<file path="config.mk">
export PLATFORM = ihp-sg13g2
export DESIGN_NAME = uart_rx_flat
export DESIGN_NICKNAME = d
export VERILOG_FILES = /design/src/rtl/uart_rx_pkg.sv /design/src/rtl/uart_rx_if.sv /design/src/rtl/uart_rx_baud_rate_gen.sv /design/src/rtl/uart_rx.sv /design/src/flat_wrapper.sv
export SDC_FILE = /design/constraint.sdc
export NUM_CORES = 1
export LEC_CHECK = 0
export BUFFER_PORTS_ARGS = -buffer_cell sg13g2_buf_2
export CAP_MARGIN = 20
export CELL_PAD_IN_SITES_DETAIL_PLACEMENT = 1
export CELL_PAD_IN_SITES_GLOBAL_PLACEMENT = 1
export CORE_MARGIN = 30
export CORE_UTILIZATION = 43
export DETAILED_ROUTE_END_ITERATION = 6
export GPL_ROUTABILITY_DRIVEN = 0
export HOLD_SLACK_MARGIN = 0.02
export PLACE_DENSITY_LB_ADDON = 0.1
export SLEW_MARGIN = 25
export SYNTH_ARGS = -nofsm -noshare
export SYNTH_HDL_FRONTEND = slang
export SYNTH_SLANG_ARGS = --single-unit
</file>
<file path="constraint.sdc">
create_clock -name CLOCK -period 1.3 [get_ports CLOCK]
set_input_delay 0.065 -clock CLOCK [delete_from_list [all_inputs] [get_ports CLOCK]]
set_output_delay 0.065 -clock CLOCK [all_outputs]
set_load 0.02 [all_outputs]
</file>
<file path="src/rtl/uart_rx_pkg.sv">
// Shared UART definitions: frame defaults, baud divider derivation and receiver state encoding.
package uart_rx_pkg;

    localparam int unsigned NB_DATA_DEF  = 8;
    localparam int unsigned N_TICKS_DEF  = 16;
    localparam int unsigned CLK_HZ       = 50_000_000;
    localparam int unsigned BAUD         = 9600;
    // Rounded to nearest: 50 MHz / (9600 * 16) -> 326.
    localparam int unsigned BAUD_DIV_DEF = (CLK_HZ + (BAUD * N_TICKS_DEF) / 2) / (BAUD * N_TICKS_DEF);

    typedef enum logic [1:0] {
        IDLE  = 2'b00,
        START = 2'b01,
        DATA  = 2'b10,
        STOP  = 2'b11
    } rx_state_e;

endpackage

</file>
<file path="src/rtl/uart_rx_if.sv">
// Serial line plus received-byte outputs of the UART receiver.
interface uart_rx_if #(
    parameter int unsigned NB_DATA = 8
);
    logic               i_rx;
    logic [NB_DATA-1:0] o_data;
    logic               o_rx_done;
    logic               o_frame_err;
    logic               o_busy;

    modport master (
        input  i_rx,
        output o_data,
        output o_rx_done,
        output o_frame_err,
        output o_busy
    );

    modport slave (
        output i_rx,
        input  o_data,
        input  o_rx_done,
        input  o_frame_err,
        input  o_busy
    );
endinterface

</file>
<file path="src/rtl/uart_rx_baud_rate_gen.sv">
// Free-running oversampling tick generator, shared between the UART receiver and transmitter.
module baud_rate_gen
    import uart_rx_pkg::*;
#(
    parameter int unsigned BAUD_DIV = BAUD_DIV_DEF
) (
    input  logic CLOCK,
    input  logic RESET,
    output logic tick
);
    localparam int unsigned CW = (BAUD_DIV > 1) ? $clog2(BAUD_DIV) : 1;
    localparam logic [CW-1:0] CNT_LAST = CW'(BAUD_DIV - 1);

    logic [CW-1:0] cnt_q;

    always_ff @(posedge CLOCK) begin
        if (RESET) begin
            cnt_q <= '0;
        end else if (cnt_q == CNT_LAST) begin
            cnt_q <= '0;
        end else begin
            cnt_q <= cnt_q + 1'b1;
        end
    end

    assign tick = (cnt_q == CNT_LAST);

endmodule

</file>
<file path="src/rtl/uart_rx.sv">
// 8N1 UART receiver: 2-FF line synchronizer, oversampled start/data/stop FSM,
// single-cycle done strobe for good frames and error strobe for a low stop bit.
module uart_rx
    import uart_rx_pkg::*;
#(
    parameter int unsigned NB_DATA  = NB_DATA_DEF,
    parameter int unsigned N_TICKS  = N_TICKS_DEF,
    parameter int unsigned BAUD_DIV = BAUD_DIV_DEF
) (
    input  logic     CLOCK,
    input  logic     RESET,
    uart_rx_if.master bus
);
    localparam int unsigned SW = $clog2(N_TICKS);
    localparam int unsigned NW = $clog2(NB_DATA);
    localparam logic [SW-1:0] S_MID  = SW'(N_TICKS / 2 - 1);
    localparam logic [SW-1:0] S_LAST = SW'(N_TICKS - 1);
    localparam logic [NW-1:0] N_LAST = NW'(NB_DATA - 1);

    logic tick;

    baud_rate_gen #(
        .BAUD_DIV(BAUD_DIV)
    ) u_baud (
        .CLOCK(CLOCK),
        .RESET(RESET),
        .tick (tick)
    );

    logic               rx_meta_q;
    logic               rx_q;
    rx_state_e          state_q;
    logic [SW-1:0]      s_q;
    logic [NW-1:0]      n_q;
    logic [NB_DATA-1:0] shreg_q;
    logic [NB_DATA-1:0] data_q;
    logic               done_q;
    logic               err_q;

    always_ff @(posedge CLOCK) begin
        if (RESET) begin
            rx_meta_q <= 1'b1;
            rx_q      <= 1'b1;
        end else begin
            rx_meta_q <= bus.i_rx;
            rx_q      <= rx_meta_q;
        end
    end

    always_ff @(posedge CLOCK) begin
        if (RESET) begin
            state_q <= IDLE;
            s_q     <= '0;
            n_q     <= '0;
            shreg_q <= '0;
            data_q  <= '0;
            done_q  <= 1'b0;
            err_q   <= 1'b0;
        end else begin
            done_q <= 1'b0;
            err_q  <= 1'b0;
            unique case (state_q)
                IDLE: begin
                    if (!rx_q) begin
                        s_q     <= '0;
                        state_q <= START;
                    end
                end
                START: begin
                    if (tick) begin
                        if (s_q == S_MID) begin
                            s_q <= '0;
                            n_q <= '0;
                            // A high line at mid-start is a glitch: drop back silently.
                            state_q <= rx_q ? IDLE : DATA;
                        end else begin
                            s_q <= s_q + 1'b1;
                        end
                    end
                end
                DATA: begin
                    if (tick) begin
                        if (s_q == S_LAST) begin
                            s_q     <= '0;
                            shreg_q <= {rx_q, shreg_q[NB_DATA-1:1]};
                            if (n_q == N_LAST) begin
                                n_q     <= '0;
                                state_q <= STOP;
                            end else begin
                                n_q <= n_q + 1'b1;
                            end
                        end else begin
                            s_q <= s_q + 1'b1;
                        end
                    end
                end
                STOP: begin
                    if (tick) begin
                        if (s_q == S_LAST) begin
                            s_q     <= '0;
                            state_q <= IDLE;
                            if (rx_q) begin
                                data_q <= shreg_q;
                                done_q <= 1'b1;
                            end else begin
                                err_q <= 1'b1;
                            end
                        end else begin
                            s_q <= s_q + 1'b1;
                        end
                    end
                end
                default: state_q <= IDLE;
            endcase
        end
    end

    assign bus.o_data      = data_q;
    assign bus.o_rx_done   = done_q;
    assign bus.o_frame_err = err_q;
    assign bus.o_busy      = (state_q != IDLE);

endmodule

</file>
<file path="src/flat_wrapper.sv">
// flat-port wrapper written by rule: the top's interface ports become plain ports
module uart_rx_flat import uart_rx_pkg::*;
#(
    parameter int unsigned NB_DATA  = NB_DATA_DEF,
    parameter int unsigned N_TICKS  = N_TICKS_DEF,
    parameter int unsigned BAUD_DIV = BAUD_DIV_DEF
)
  (CLOCK, RESET, bus_i_rx, bus_o_data, bus_o_rx_done, bus_o_frame_err, bus_o_busy);
  uart_rx_if #(.NB_DATA(NB_DATA)) bus_i ();
  input  logic CLOCK;
  input  logic RESET;
  input wire logic [$bits(bus_i.i_rx)-1:0] bus_i_rx;
  output wire logic [$bits(bus_i.o_data)-1:0] bus_o_data;
  output wire logic [$bits(bus_i.o_rx_done)-1:0] bus_o_rx_done;
  output wire logic [$bits(bus_i.o_frame_err)-1:0] bus_o_frame_err;
  output wire logic [$bits(bus_i.o_busy)-1:0] bus_o_busy;
  assign bus_i.i_rx = bus_i_rx;
  assign bus_o_data = bus_i.o_data;
  assign bus_o_rx_done = bus_i.o_rx_done;
  assign bus_o_frame_err = bus_i.o_frame_err;
  assign bus_o_busy = bus_i.o_busy;
  uart_rx #(.NB_DATA(NB_DATA), .N_TICKS(N_TICKS), .BAUD_DIV(BAUD_DIV)) u_core (.CLOCK(CLOCK), .RESET(RESET), .bus(bus_i));
endmodule
</file>
==> impl_metrics.csv, run 1 <==
group,metric,value,unit
status,status,"completed",
grt,grt_max_degree,9,
timing,tns,0,ns
timing,fin_ws,0.0858,ns
floorplanning,ios,14,
place,placement.io_buffers,13,
detailed_routing,dr.pass1.iters,4,
detailed_routing,wire_per_inst,22.5,um
place,detailedPlace.worstSlack,0.00683,ns
timing,min_period,1.21,ns
synth,synth-seq-area-share,0.560,
floorplanning,die_x,148,um
cells_and_area,drive_gt1_frac,0.136,
timing,drv_slew,0,
synth,ys_ff_latch,38,
clock_tree,htree_num_levels,3,
setup_path,cp_max_fo,8,
timing,setup_violations,0,
synth,synth_cell_types,27,
setup_path,crit_required,1.40,ns
clock_tree,clk_pin_slew,0.05,ns
clock_tree,cts_buffers,9,
clock_tree,cts.sinks,38,
timing,max_freq,0.824,GHz
detailed_routing,via_per_inst,5.50,
detailed_routing,first_iter_violations,73,
cells_and_area,final_util,0.521,
setup_path,r2r_start,"u_core.u_baud.cnt_q[3]",
cells_and_area,num_antenna_cells,0,
synth,synthesis.area,3320,sq um
cells_and_area,final_cells,258,
detailed_routing,drt-total-wl,5800,um
clock_tree,cts_root_buf,"buf_4",
pwr,ir_worst_vdd,3.09,mV
floorplanning,die_h,148,um
timing,hold_slack,0.304,ns
synth,avgSynthCellArea,18.0,sq um
setup_path,path_class,"reg -> reg",
synth,yosys_warnings,1,
grt,grt.overflow.total,0,
detailed_routing,num_vias,1419,
pwr,p_leak,217,nW
floorplanning,dieArea,21900,sq um
floorplanning,rows,23,
floorplanning,core-area,7600,sq um
floorplanning,nWellTaps,0,
clock_tree,cts.path.max_buffers,2,
detailed_routing,drcViolationCount,0,
setup_path,crit_start,"u_core.u_baud.cnt_q[3]",
grt,grtUsageTotal,0.0382,
timing,drv_fanout,0,
grt,grt_pass1_wl,9300,um
place,post_dp_cell_area,3750,sq um
cells_and_area,stdcell_area,3960,sq um
flow_run,drv_cap,0,
setup_path,arrival,1.31,ns
worst_hold_path,hp-start,"u_core.rx_meta_q",
clock_tree,clock_latency,0.23,ns
detailed_routing,drtAntennaViolNets,0,
synth,synth_cells,185,
timing,fin_crit_sh,0.934,
timing,finClkSkew,0.00678,ns
place,place_hpwl,4480,um
timing,finalHoldViolCount,0,
grt,antenna_found_initial,0,
place,dp_cells,243,
grt,first_global_vias,1477,
floorplanning,start_util,0.437,
clock_tree,cts_tree,"built",
cells_and_area,finalNetCount,261,
pwr,powerDensity,548,nW/um^2
setup_path,start_kind,"flop",
worst_hold_path,min_path_type,"reg -> reg",
timing,tightest_slew,0.198,ns
setup_path,end_kind,"flop",
cells_and_area,syn_to_final_growth,19.1,%
pwr,power,2.17,mW
timing,slew_headroom,0.921,
timing,rsz0062_at_grt,"false",
==> final cells by class <==
| type | instances | area (sq um) |
|---|---|---|
| timing repair buffer | 33 | 296 |
| sequential | 38 | 1860 |
| clock inverter | 2 | 10.9 |
| multi-input combinational | 131 | 1340 |
| fill | 521 | 3640 |
| clock buffer | 9 | 131 |
| tie | 38 | 276 |
| inverter | 7 | 38.1 |
==> repair_timing <==
action,4_1_cts,5_1_grt
pin swaps,0,2
endpoints found under the hold margin,3,0
cloned,0,0
setup buffers,0,2
hold buffers,2,0
setup endpoints to repair,2,14
gates resized for setup,2,3
==> power by group <==
group,internal (mW),switching [mW]
Sequential,1.58,0.00648
Clock,0.258,0.261
Combinational,0.0202,0.0394
==> layout by cell type (no fill, tap or decap), types with 5 or more instances in the layout <==
master / synthesis / final
dfrbpq_1: 38 / 38
tiehi: 1 / 38
nand2_1: 24 / 23
a21oi_1: 17 / 17
buf_2: 0 / 17
nor2_1: 16 / 16
buf_1: 4 / 13
buf_4: 4 / 10
inv_1: 7 / 9
nand2b_1: 9 / 8
mux2_1: 8 / 8
nor2b_1: 8 / 8
nand4_1: 6 / 6
xnor2_1: 5 / 5
o21ai_1: 5 / 5
==> sequential cells by signal, summed over array words and instances, names as in the netlist <==
name / flops
u_core.u_baud.cnt_q: 9
u_core.bus.o_data: 8
u_core.shreg_q: 8
u_core.s_q: 4
u_core.n_q: 3
u_core.state_q: 2
u_core.bus.o_frame_err: 1
u_core.bus.o_rx_done: 1
u_core.rx_meta_q: 1
u_core.rx_q: 1
==> logic make-up (layout without fill, tap and decap cells) <==
| kind of cell | Yosys count | in the layout | share of synthesized area |
|---|---|---|---|
| simple gates | 89 | 89 | 0.244 |
| flops | 38 | 38 | 0.560 |
| compound gates | 26 | 26 | 0.0776 |
| buf+inv | 15 | 51 | 0.0377 |
| xor+xnor | 8 | 8 | 0.0350 |
| mux | 8 | 8 | 0.0437 |
| other cells | 1 | 38 | 0.00218 |
==> metal layers <==
layer,GRT usage,wire (um)
Metal2,0.102,3390
Metal3,0.0557,2300
Metal4,0,110
Metal5,0,0
==> worst paths after layout <==
path | cells after the start | slack (ns) | end
worst max-delay path | 6 | 0.09 | u_core.bus.o_data[5]
worst min register to register | 1 | 0.30 | u_core.rx_q
worst min-delay path | 1 | 0.30 | u_core.rx_q
worst max register to register | 6 | 0.09 | u_core.bus.o_data[5]
==> synth_stat cells (all sizes together) <==
cell | instances | share of area
o21ai | 5 | 0.014
dfrbpq | 38 | 0.56
nand2 | 24 | 0.052
and3 | 3 | 0.011
a21oi | 17 | 0.046
nand3 | 4 | 0.011
nor3 | 2 | 0.0055
nor4 | 4 | 0.020
nand2b | 9 | 0.025
xor2 | 3 | 0.013
or2 | 4 | 0.012
buf | 8 | 0.026
nor2 | 16 | 0.035
a221oi | 4 | 0.017
mux2 | 8 | 0.044
inv | 7 | 0.011
nand4 | 6 | 0.020
xnor2 | 5 | 0.022
and2 | 4 | 0.011
nand3b | 1 | 0.0038
or3 | 4 | 0.016
tiehi | 1 | 0.0022
nor2b | 8 | 0.022
==> critical path, stage by stage, from the launching register on <==
cell and delay, ns:
dfrbpq_1 0.20, or3_2 0.22, nor4_2 0.13, nand4_1 0.15, buf_4 0.15, mux2_1 0.14
nor2b_1 0.10
Note: power is estimated with default switching activity, not from simulation.
==> run 2, diff against run 1 <==
--- a/config.mk
+++ b/config.mk
@@ -5,16 +5,18 @@
 export SDC_FILE = /design/constraint.sdc
 export NUM_CORES = 1
 export LEC_CHECK = 0
+export ABC_AREA = 1
 export BUFFER_PORTS_ARGS = -buffer_cell sg13g2_buf_2
 export CAP_MARGIN = 20
 export CELL_PAD_IN_SITES_DETAIL_PLACEMENT = 1
 export CELL_PAD_IN_SITES_GLOBAL_PLACEMENT = 1
 export CORE_MARGIN = 30
-export CORE_UTILIZATION = 43
+export CORE_UTILIZATION = 42
 export DETAILED_ROUTE_END_ITERATION = 6
 export GPL_ROUTABILITY_DRIVEN = 0
 export HOLD_SLACK_MARGIN = 0.02
 export PLACE_DENSITY_LB_ADDON = 0.1
+export SETUP_SLACK_MARGIN = 0.2
 export SLEW_MARGIN = 25
 export SYNTH_ARGS = -nofsm -noshare
 export SYNTH_HDL_FRONTEND = slang
==> run 2 against run 1 <==
  * Synthesized area up 0.76%
  * Sequential share of layout area is 2.1 points lower
  * Sequential power is 4% higher
  * First-iteration DRC count fell by 1.4%
  * Total power rose by 18%
  * Clock skew decreased by 0.0020 ns
  * Critical path depth up 4
  * Hold slack worse by 0.025 ns
  * Non-clock buffer count is 10 higher
  * Final cell count rose by 17%
  * Design area is 5.5% higher
  * Critical endpoint is now u_core.state_q[0]
  * Largest power group unchanged
==> impl_metrics.csv, run 2 <==
group,metric,value,unit
clock_tree,cts.sinks,38,
grt,antenna_found_initial,0,
timing,drv_fanout,0,
cells_and_area,regMostFlops,"u_core.u_baud.cnt_q",
floorplanning,die_h,149,um
place,dp_cells,269,
pwr,ir_worst_vdd,2.75,mV
timing,tightest_slew,0.196,ns
synth,synth_cells,216,
synth,synth_most_common_cell,"dfrbpq_1",
clock_tree,cts_root_buf,"buf_4",
clock_tree,clk_pin_slew,0.04,ns
grt,grt_pass1_wl,9160,um
detailed_routing,drcViolationCount,0,
floorplanning,rows,23,
cells_and_area,stdcell_area,4180,sq um
pwr,p_leak,210,nW
grt,grt_max_degree,9,
place,post_dp_cell_area,3730,sq um
pwr,sw_frac_of_total,0.205,
cells_and_area,drive_gt1_frac,0.242,
place,place_hpwl,4310,um
timing,fin_crit_sh,0.871,
timing,drv_slew,0,
synth,synth-seq-area-share,0.556,
setup_path,start_kind,"flop",
setup_path,cp_max_fo,5,
floorplanning,die_x,149,um
setup_path,path_class,"reg -> reg",
cells_and_area,syn_to_final_growth,24.8,%
clock_tree,cts.path.max_buffers,2,
pwr,p_int,2.03,mW
timing,max_freq,0.883,GHz
timing,min_period,1.13,ns
timing,slew_headroom,0.922,
floorplanning,core-area,7720,sq um
setup_path,crit_required,1.41,ns
setup_path,end_kind,"flop",
timing,rsz0062_at_grt,"true",
clock_tree,cts_buffers,9,
grt,grtUsageTotal,0.0371,
cells_and_area,final_util,0.541,
synth,synth_cell_types,24,
setup_path,arrival,1.24,ns
cells_and_area,final_cells,302,
synth,ys_ff_latch,38,
synth,ys.flop_type,"dfrbpq_1",
detailed_routing,wire_per_inst,19.2,um
synth,yosys_warnings,1,
clock_tree,clock_latency,0.23,ns
status,status,"completed",
cells_and_area,largest_register_ffs,9,
cells_and_area,fillCellCount,547,
clock_tree,cts_tree,"built",
synth,yosys-top-cells-count,"dfrbpq_1, nor2_1, inv_1, nand2_1, nor3_1",
pwr,comb_power_share,0.147,
detailed_routing,dr.pass1.iters,4,
synth,synthTopCellsByArea,"dfrbpq_1, nor2_1, nand2_1",
cells_and_area,mostFrequentLayoutCells,"tiehi, nor2_1, dfrbpq_1, inv_1, nand2_1",
floorplanning,nWellTaps,0,
grt,grt.overflow.total,0,
pwr,power,2.55,mW
pwr,p_seq_frac,0.650,
synth,synthesis.area,3350,sq um
pwr,powerDensity,611,nW/um^2
detailed_routing,via_per_inst,4.92,
floorplanning,ios,14,
timing,finalHoldViolCount,0,
detailed_routing,num_vias,1487,
timing,finClkSkew,0.00474,ns
pwr,p_switching,0.524,mW
grt,first_global_vias,1565,
timing,setup_violations,0,
cells_and_area,layout.cells.most_common,"tiehi",
detailed_routing,first_iter_violations,72,
clock_tree,htree_num_levels,3,
worst_hold_path,min_path_type,"reg -> reg",
floorplanning,dieArea,22300,sq um
cells_and_area,finalNetCount,305,
synth,yosys.area.top_type,"dfrbpq_1",
timing,tns,0,ns
detailed_routing,drt-total-wl,5790,um
synth,avgSynthCellArea,15.5,sq um
floorplanning,start_util,0.434,
synth,synth.top_cell.area_share,0.556,
cells_and_area,num_antenna_cells,0,
pwr,clockPowerShare,0.203,
flow_run,drv_cap,0,
place,placement.io_buffers,13,
detailed_routing,drtAntennaViolNets,0,
-- run 2: cell count changes in the layout (fill, tap and decap cells not counted), sizes merged, moves of 6 or more --
| cell | previous run | this run |
|---|---|---|
| inv | 9 | 33 |
| nor2 | 16 | 39 |
| nor3 | 2 | 22 |
| buf | 40 | 50 |
| mux2 | 8 | 0 |
| o21ai | 5 | 13 |
| nand2 | 24 | 31 |
| nand4 | 6 | 0 |
-- run 2: repair_timing --
| action | CTS | global route |
|---|---|---|
| gates resized for setup | 11 | 23 |
| hold buffers | 2 | 0 |
| pin swaps | 1 | 10 |
| hold endpoints to repair | 5 | 0 |
| setup endpoints to repair | 22 | 32 |
| setup buffers | 1 | 19 |
-- run 2: kinds of logic after synthesis --
logic type | synth area share
AND/OR/NAND/NOR | 0.278
flip-flops | 0.556
buffers and inverters | 0.0753
AO/OA/AOI/OAI | 0.0846
XOR/XNOR | 0.00434
other | 0.00217
-- run 2: cell type report --
type	instances	area, sq um	share of cell area
Tie cell	38	276	0.0660
Multi-Input combinational cell	141	1280	0.308
Inverter	31	194	0.0465
Clock inverter	2	10.9	0.00261
Timing Repair Buffer	43	403	0.0964
Sequential cell	38	1880	0.450
Clock buffer	9	131	0.0313
-- run 2: metrics by stage --
| stage | hold WS (ns) | setup WS [ns] |
|---|---|---|
| 2_1_floorplan | 0.162 | 0.279 |
| 3_3_place_gp | 0.226 | 0.148 |
| 3_5_place_dp | 0.230 | 0.121 |
| 4_1_cts | 0.279 | 0.170 |
| 5_1_grt | 0.290 | 0.0733 |
| 6_report | 0.280 | 0.168 |
-- run 2: path summary, 6_finish.rpt --
path,startpoint,to,slack (ns),cells past startpoint
max,u_core.s_q[0],u_core.state_q[0],0.17,10
min,u_core.rx_meta_q,u_core.rx_q,0.28,1
max reg2reg,u_core.s_q[0],u_core.state_q[0],0.17,10
min reg2reg,u_core.rx_meta_q,u_core.rx_q,0.28,1
-- run 2: critical path: stages, from the launching register on --
cell      delay [ns]
dfrbpq_2        0.20
nand2_2         0.06
nor2_2          0.10
nand2_2         0.12
nand2_1         0.06
nand3_1         0.10
nor2_2          0.10
buf_1           0.10
nand3_1         0.07
nand2_1         0.06
nor2b_2         0.04
-- run 2: metal layers --
layer / part of all wire / wire (um) / GRT usage
Metal5: 0 / 0 / 0
Metal3: 0.42 / 2430 / 0.0598
Metal4: 0.0059 / 34 / 0
Metal2: 0.58 / 3330 / 0.0920
-- run 2: power by group through the flow --
stage | clock, mW | sequential [mW] | combinational, mW
global placement | 0 | 1.66 | 0.285
finish | 0.519 | 1.66 | 0.374
detailed placement | 0 | 1.67 | 0.290
floorplan | 0 | 1.66 | 0.214
CTS | 0.545 | 1.65 | 0.319
global route | 0.582 | 1.66 | 0.416
==> run 3, diff against run 2 <==
--- a/config.mk
+++ b/config.mk
@@ -8,14 +8,12 @@
 export ABC_AREA = 1
 export BUFFER_PORTS_ARGS = -buffer_cell sg13g2_buf_2
 export CAP_MARGIN = 20
-export CELL_PAD_IN_SITES_DETAIL_PLACEMENT = 1
-export CELL_PAD_IN_SITES_GLOBAL_PLACEMENT = 1
-export CORE_MARGIN = 30
-export CORE_UTILIZATION = 42
+export CORE_UTILIZATION = 53
 export DETAILED_ROUTE_END_ITERATION = 6
 export GPL_ROUTABILITY_DRIVEN = 0
 export HOLD_SLACK_MARGIN = 0.02
-export PLACE_DENSITY_LB_ADDON = 0.1
+export PLACE_DENSITY = 0.77
+export RECOVER_POWER = 100
 export SETUP_SLACK_MARGIN = 0.2
 export SLEW_MARGIN = 25
 export SYNTH_ARGS = -nofsm -noshare
==> run 3 against run 2 <==
  * Setup slack lost 0.018 ns
  * Via count grew 2.2%
  * Critical path type unchanged
  * Global-route usage is 2.1 points higher
  * Flip-flop and latch count is the same
  * Clock-buffer cell count is the same
  * Critical endpoint is now u_core.bus.o_data[1]
==> impl_metrics.csv, run 3 (same netlist as run 2, synthesis figures left out) <==
group,metric,value,unit
status,status,"completed",
timing,fin_ws,0.149,ns
clock_tree,htree_num_levels,3,
timing,max_freq,0.869,GHz
cells_and_area,mostFrequentLayoutCells,"buf_1, tiehi, nor2_1, dfrbpq_1, inv_1",
setup_path,cp_max_fo,4,
cells_and_area,drive_gt1_frac,0.184,
setup_path,crit_required,1.40,ns
timing,finClkSkew,0.00538,ns
setup_path,crit_buf_inv,4,
floorplanning,nWellTaps,0,
timing,hold_slack,0.273,ns
place,post_dp_cell_area,3730,sq um
flow_run,drv_cap,0,
clock_tree,cts.sinks,38,
grt,grt_pass1_wl,8060,um
floorplanning,rows,20,
grt,grtUsageTotal,0.0577,
clock_tree,clk_pin_slew,0.04,ns
cells_and_area,fillCellCount,282,
setup_path,crit_chain,"inv_2, nand2b_1, nor3_2, nand2_2, buf_1, nor2_2, nand3_1, buf_2, buf_1, nor2_1, nor3_1",
setup_path,crit_top_cell,"buf_1",
clock_tree,clock_latency,0.22,ns
grt,antenna_found_initial,0,
worst_hold_path,min_path_type,"reg -> reg",
cells_and_area,stdcell_area,4180,sq um
detailed_routing,first_iter_violations,102,
setup_path,start_kind,"flop",
setup_path,end_kind,"flop",
timing,drv_fanout,0,
cells_and_area,final_cells,309,
detailed_routing,via_per_inst,4.92,
pwr,ir_worst_vdd,4.79,mV
pwr,comb_power_share,0.129,
floorplanning,ios,14,
cells_and_area,num_antenna_cells,0,
detailed_routing,num_vias,1519,
clock_tree,cts_root_buf,"buf_4",
timing,tns,0,ns
setup_path,crit_slowest_cell,"dfrbpq_1",
timing,drv_slew,0,
setup_path,cpPeakStageDelay,0.20,ns
place,dp_cells,269,
cells_and_area,regMostFlops,"u_core.u_baud.cnt_q",
setup_path,reg2regPathDepth,11,
setup_path,crit_cells,11,
pwr,p_seq_frac,0.665,
place,place_hpwl,3660,um
pwr,p_int,2.00,mW
timing,setup_violations,0,
timing,rsz0062_at_grt,"true",
grt,first_global_vias,1444,
setup_path,path_class,"reg -> reg",
pwr,sw_frac_of_total,0.196,
pwr,powerDensity,594,nW/um^2
floorplanning,die_x,114,um
timing,tightest_slew,0.168,ns
worst_hold_path,hold_depth,1,
cells_and_area,finalNetCount,312,
detailed_routing,drcViolationCount,0,
setup_path,cp_top_family,"simple AND/OR/NAND/NOR gates",
place,detailedPlace.worstSlack,0.105,ns
pwr,clockPowerShare,0.207,
timing,fin_crit_sh,0.885,
clock_tree,cts_tree,"built",
detailed_routing,drtAntennaViolNets,0,
grt,grt_max_degree,9,
detailed_routing,wire_per_inst,16.9,um
pwr,p_leak,134,nW
pwr,p_switching,0.486,mW
detailed_routing,dr.pass1.iters,5,
floorplanning,core-area,5990,sq um
grt,grt.overflow.total,0,
detailed_routing,drt-total-wl,5210,um
timing,min_period,1.15,ns
timing,slew_headroom,0.933,
setup_path,arrival,1.25,ns
pwr,power,2.48,mW
clock_tree,cts_buffers,9,
floorplanning,dieArea,13100,sq um
cells_and_area,final_util,0.698,
cells_and_area,syn_to_final_growth,24.8,%
floorplanning,die_h,114,um
cells_and_area,layout.cells.most_common,"buf_1",
floorplanning,start_util,0.559,
cells_and_area,largest_register_ffs,9,
place,placement.io_buffers,13,
timing,finalHoldViolCount,0,
clock_tree,cts.path.max_buffers,2,
## run 3: cell types whose count changed in the layout (fill, tap and decap cells not counted), sizes merged
cell,delta
buf,+7
## run 3: area by class of cell
| class | count | area, sq um | area share |
|---|---|---|---|
| clock buffer | 9 | 131 | 0.0313 |
| timing repair buffer | 50 | 414 | 0.0990 |
| sequential | 38 | 1880 | 0.449 |
| multi-input combinational | 141 | 1280 | 0.307 |
| clock inverter | 2 | 10.9 | 0.00261 |
| inverter | 31 | 185 | 0.0443 |
| tie | 38 | 276 | 0.0660 |
## run 3: worst reg2reg max path, stage delays in order (launching register included)
cell and delay [ns]:
dfrbpq_1 0.20, inv_2 0.04, nand2b_1 0.07, nor3_2 0.09, nand2_2 0.08, buf_1 0.08, nor2_2 0.05, nand3_1 0.07
buf_2 0.11, buf_1 0.10, nor2_1 0.08, nor3_1 0.05
## run 3: layer usage
layer   GRT usage  vias up  routed length (um)
Metal1          -      862                   -
Metal2      0.150      636                3090
Metal3     0.0887       21                2010
Metal4          0        0                 105
Metal5          0        -                   0
## run 3: final timing paths
path | start | to | slack [ns]
worst max-delay path | u_core.u_baud.cnt_q[4] | u_core.bus.o_data[1] | 0.15
worst min-delay path | u_core.rx_meta_q | u_core.rx_q | 0.27
worst max register to register | u_core.u_baud.cnt_q[4] | u_core.bus.o_data[1] | 0.15
worst min register to register | u_core.rx_meta_q | u_core.rx_q | 0.27
## run 3: power groups by stage
stage          clock network, mW  registers [mW]  logic, mW
6_report                   0.513            1.65      0.319
4_1_cts                    0.535            1.65      0.282
5_1_grt                    0.573            1.65      0.360
2_1_floorplan                  0            1.66      0.214
3_5_place_dp                   0            1.66      0.277
3_3_place_gp                   0            1.66      0.276
## run 3: repair_timing
| action | in CTS | in global routing |
|---|---|---|
| pin swaps | 5 | 12 |
| gates resized for setup | 3 | 31 |
| endpoints found under the hold margin | 1 | 1 |
| hold buffers | 1 | 1 |
| endpoints found under the setup margin | 18 | 24 |
| setup buffers | 8 | 19 |
| cloned | 0 | 0 |
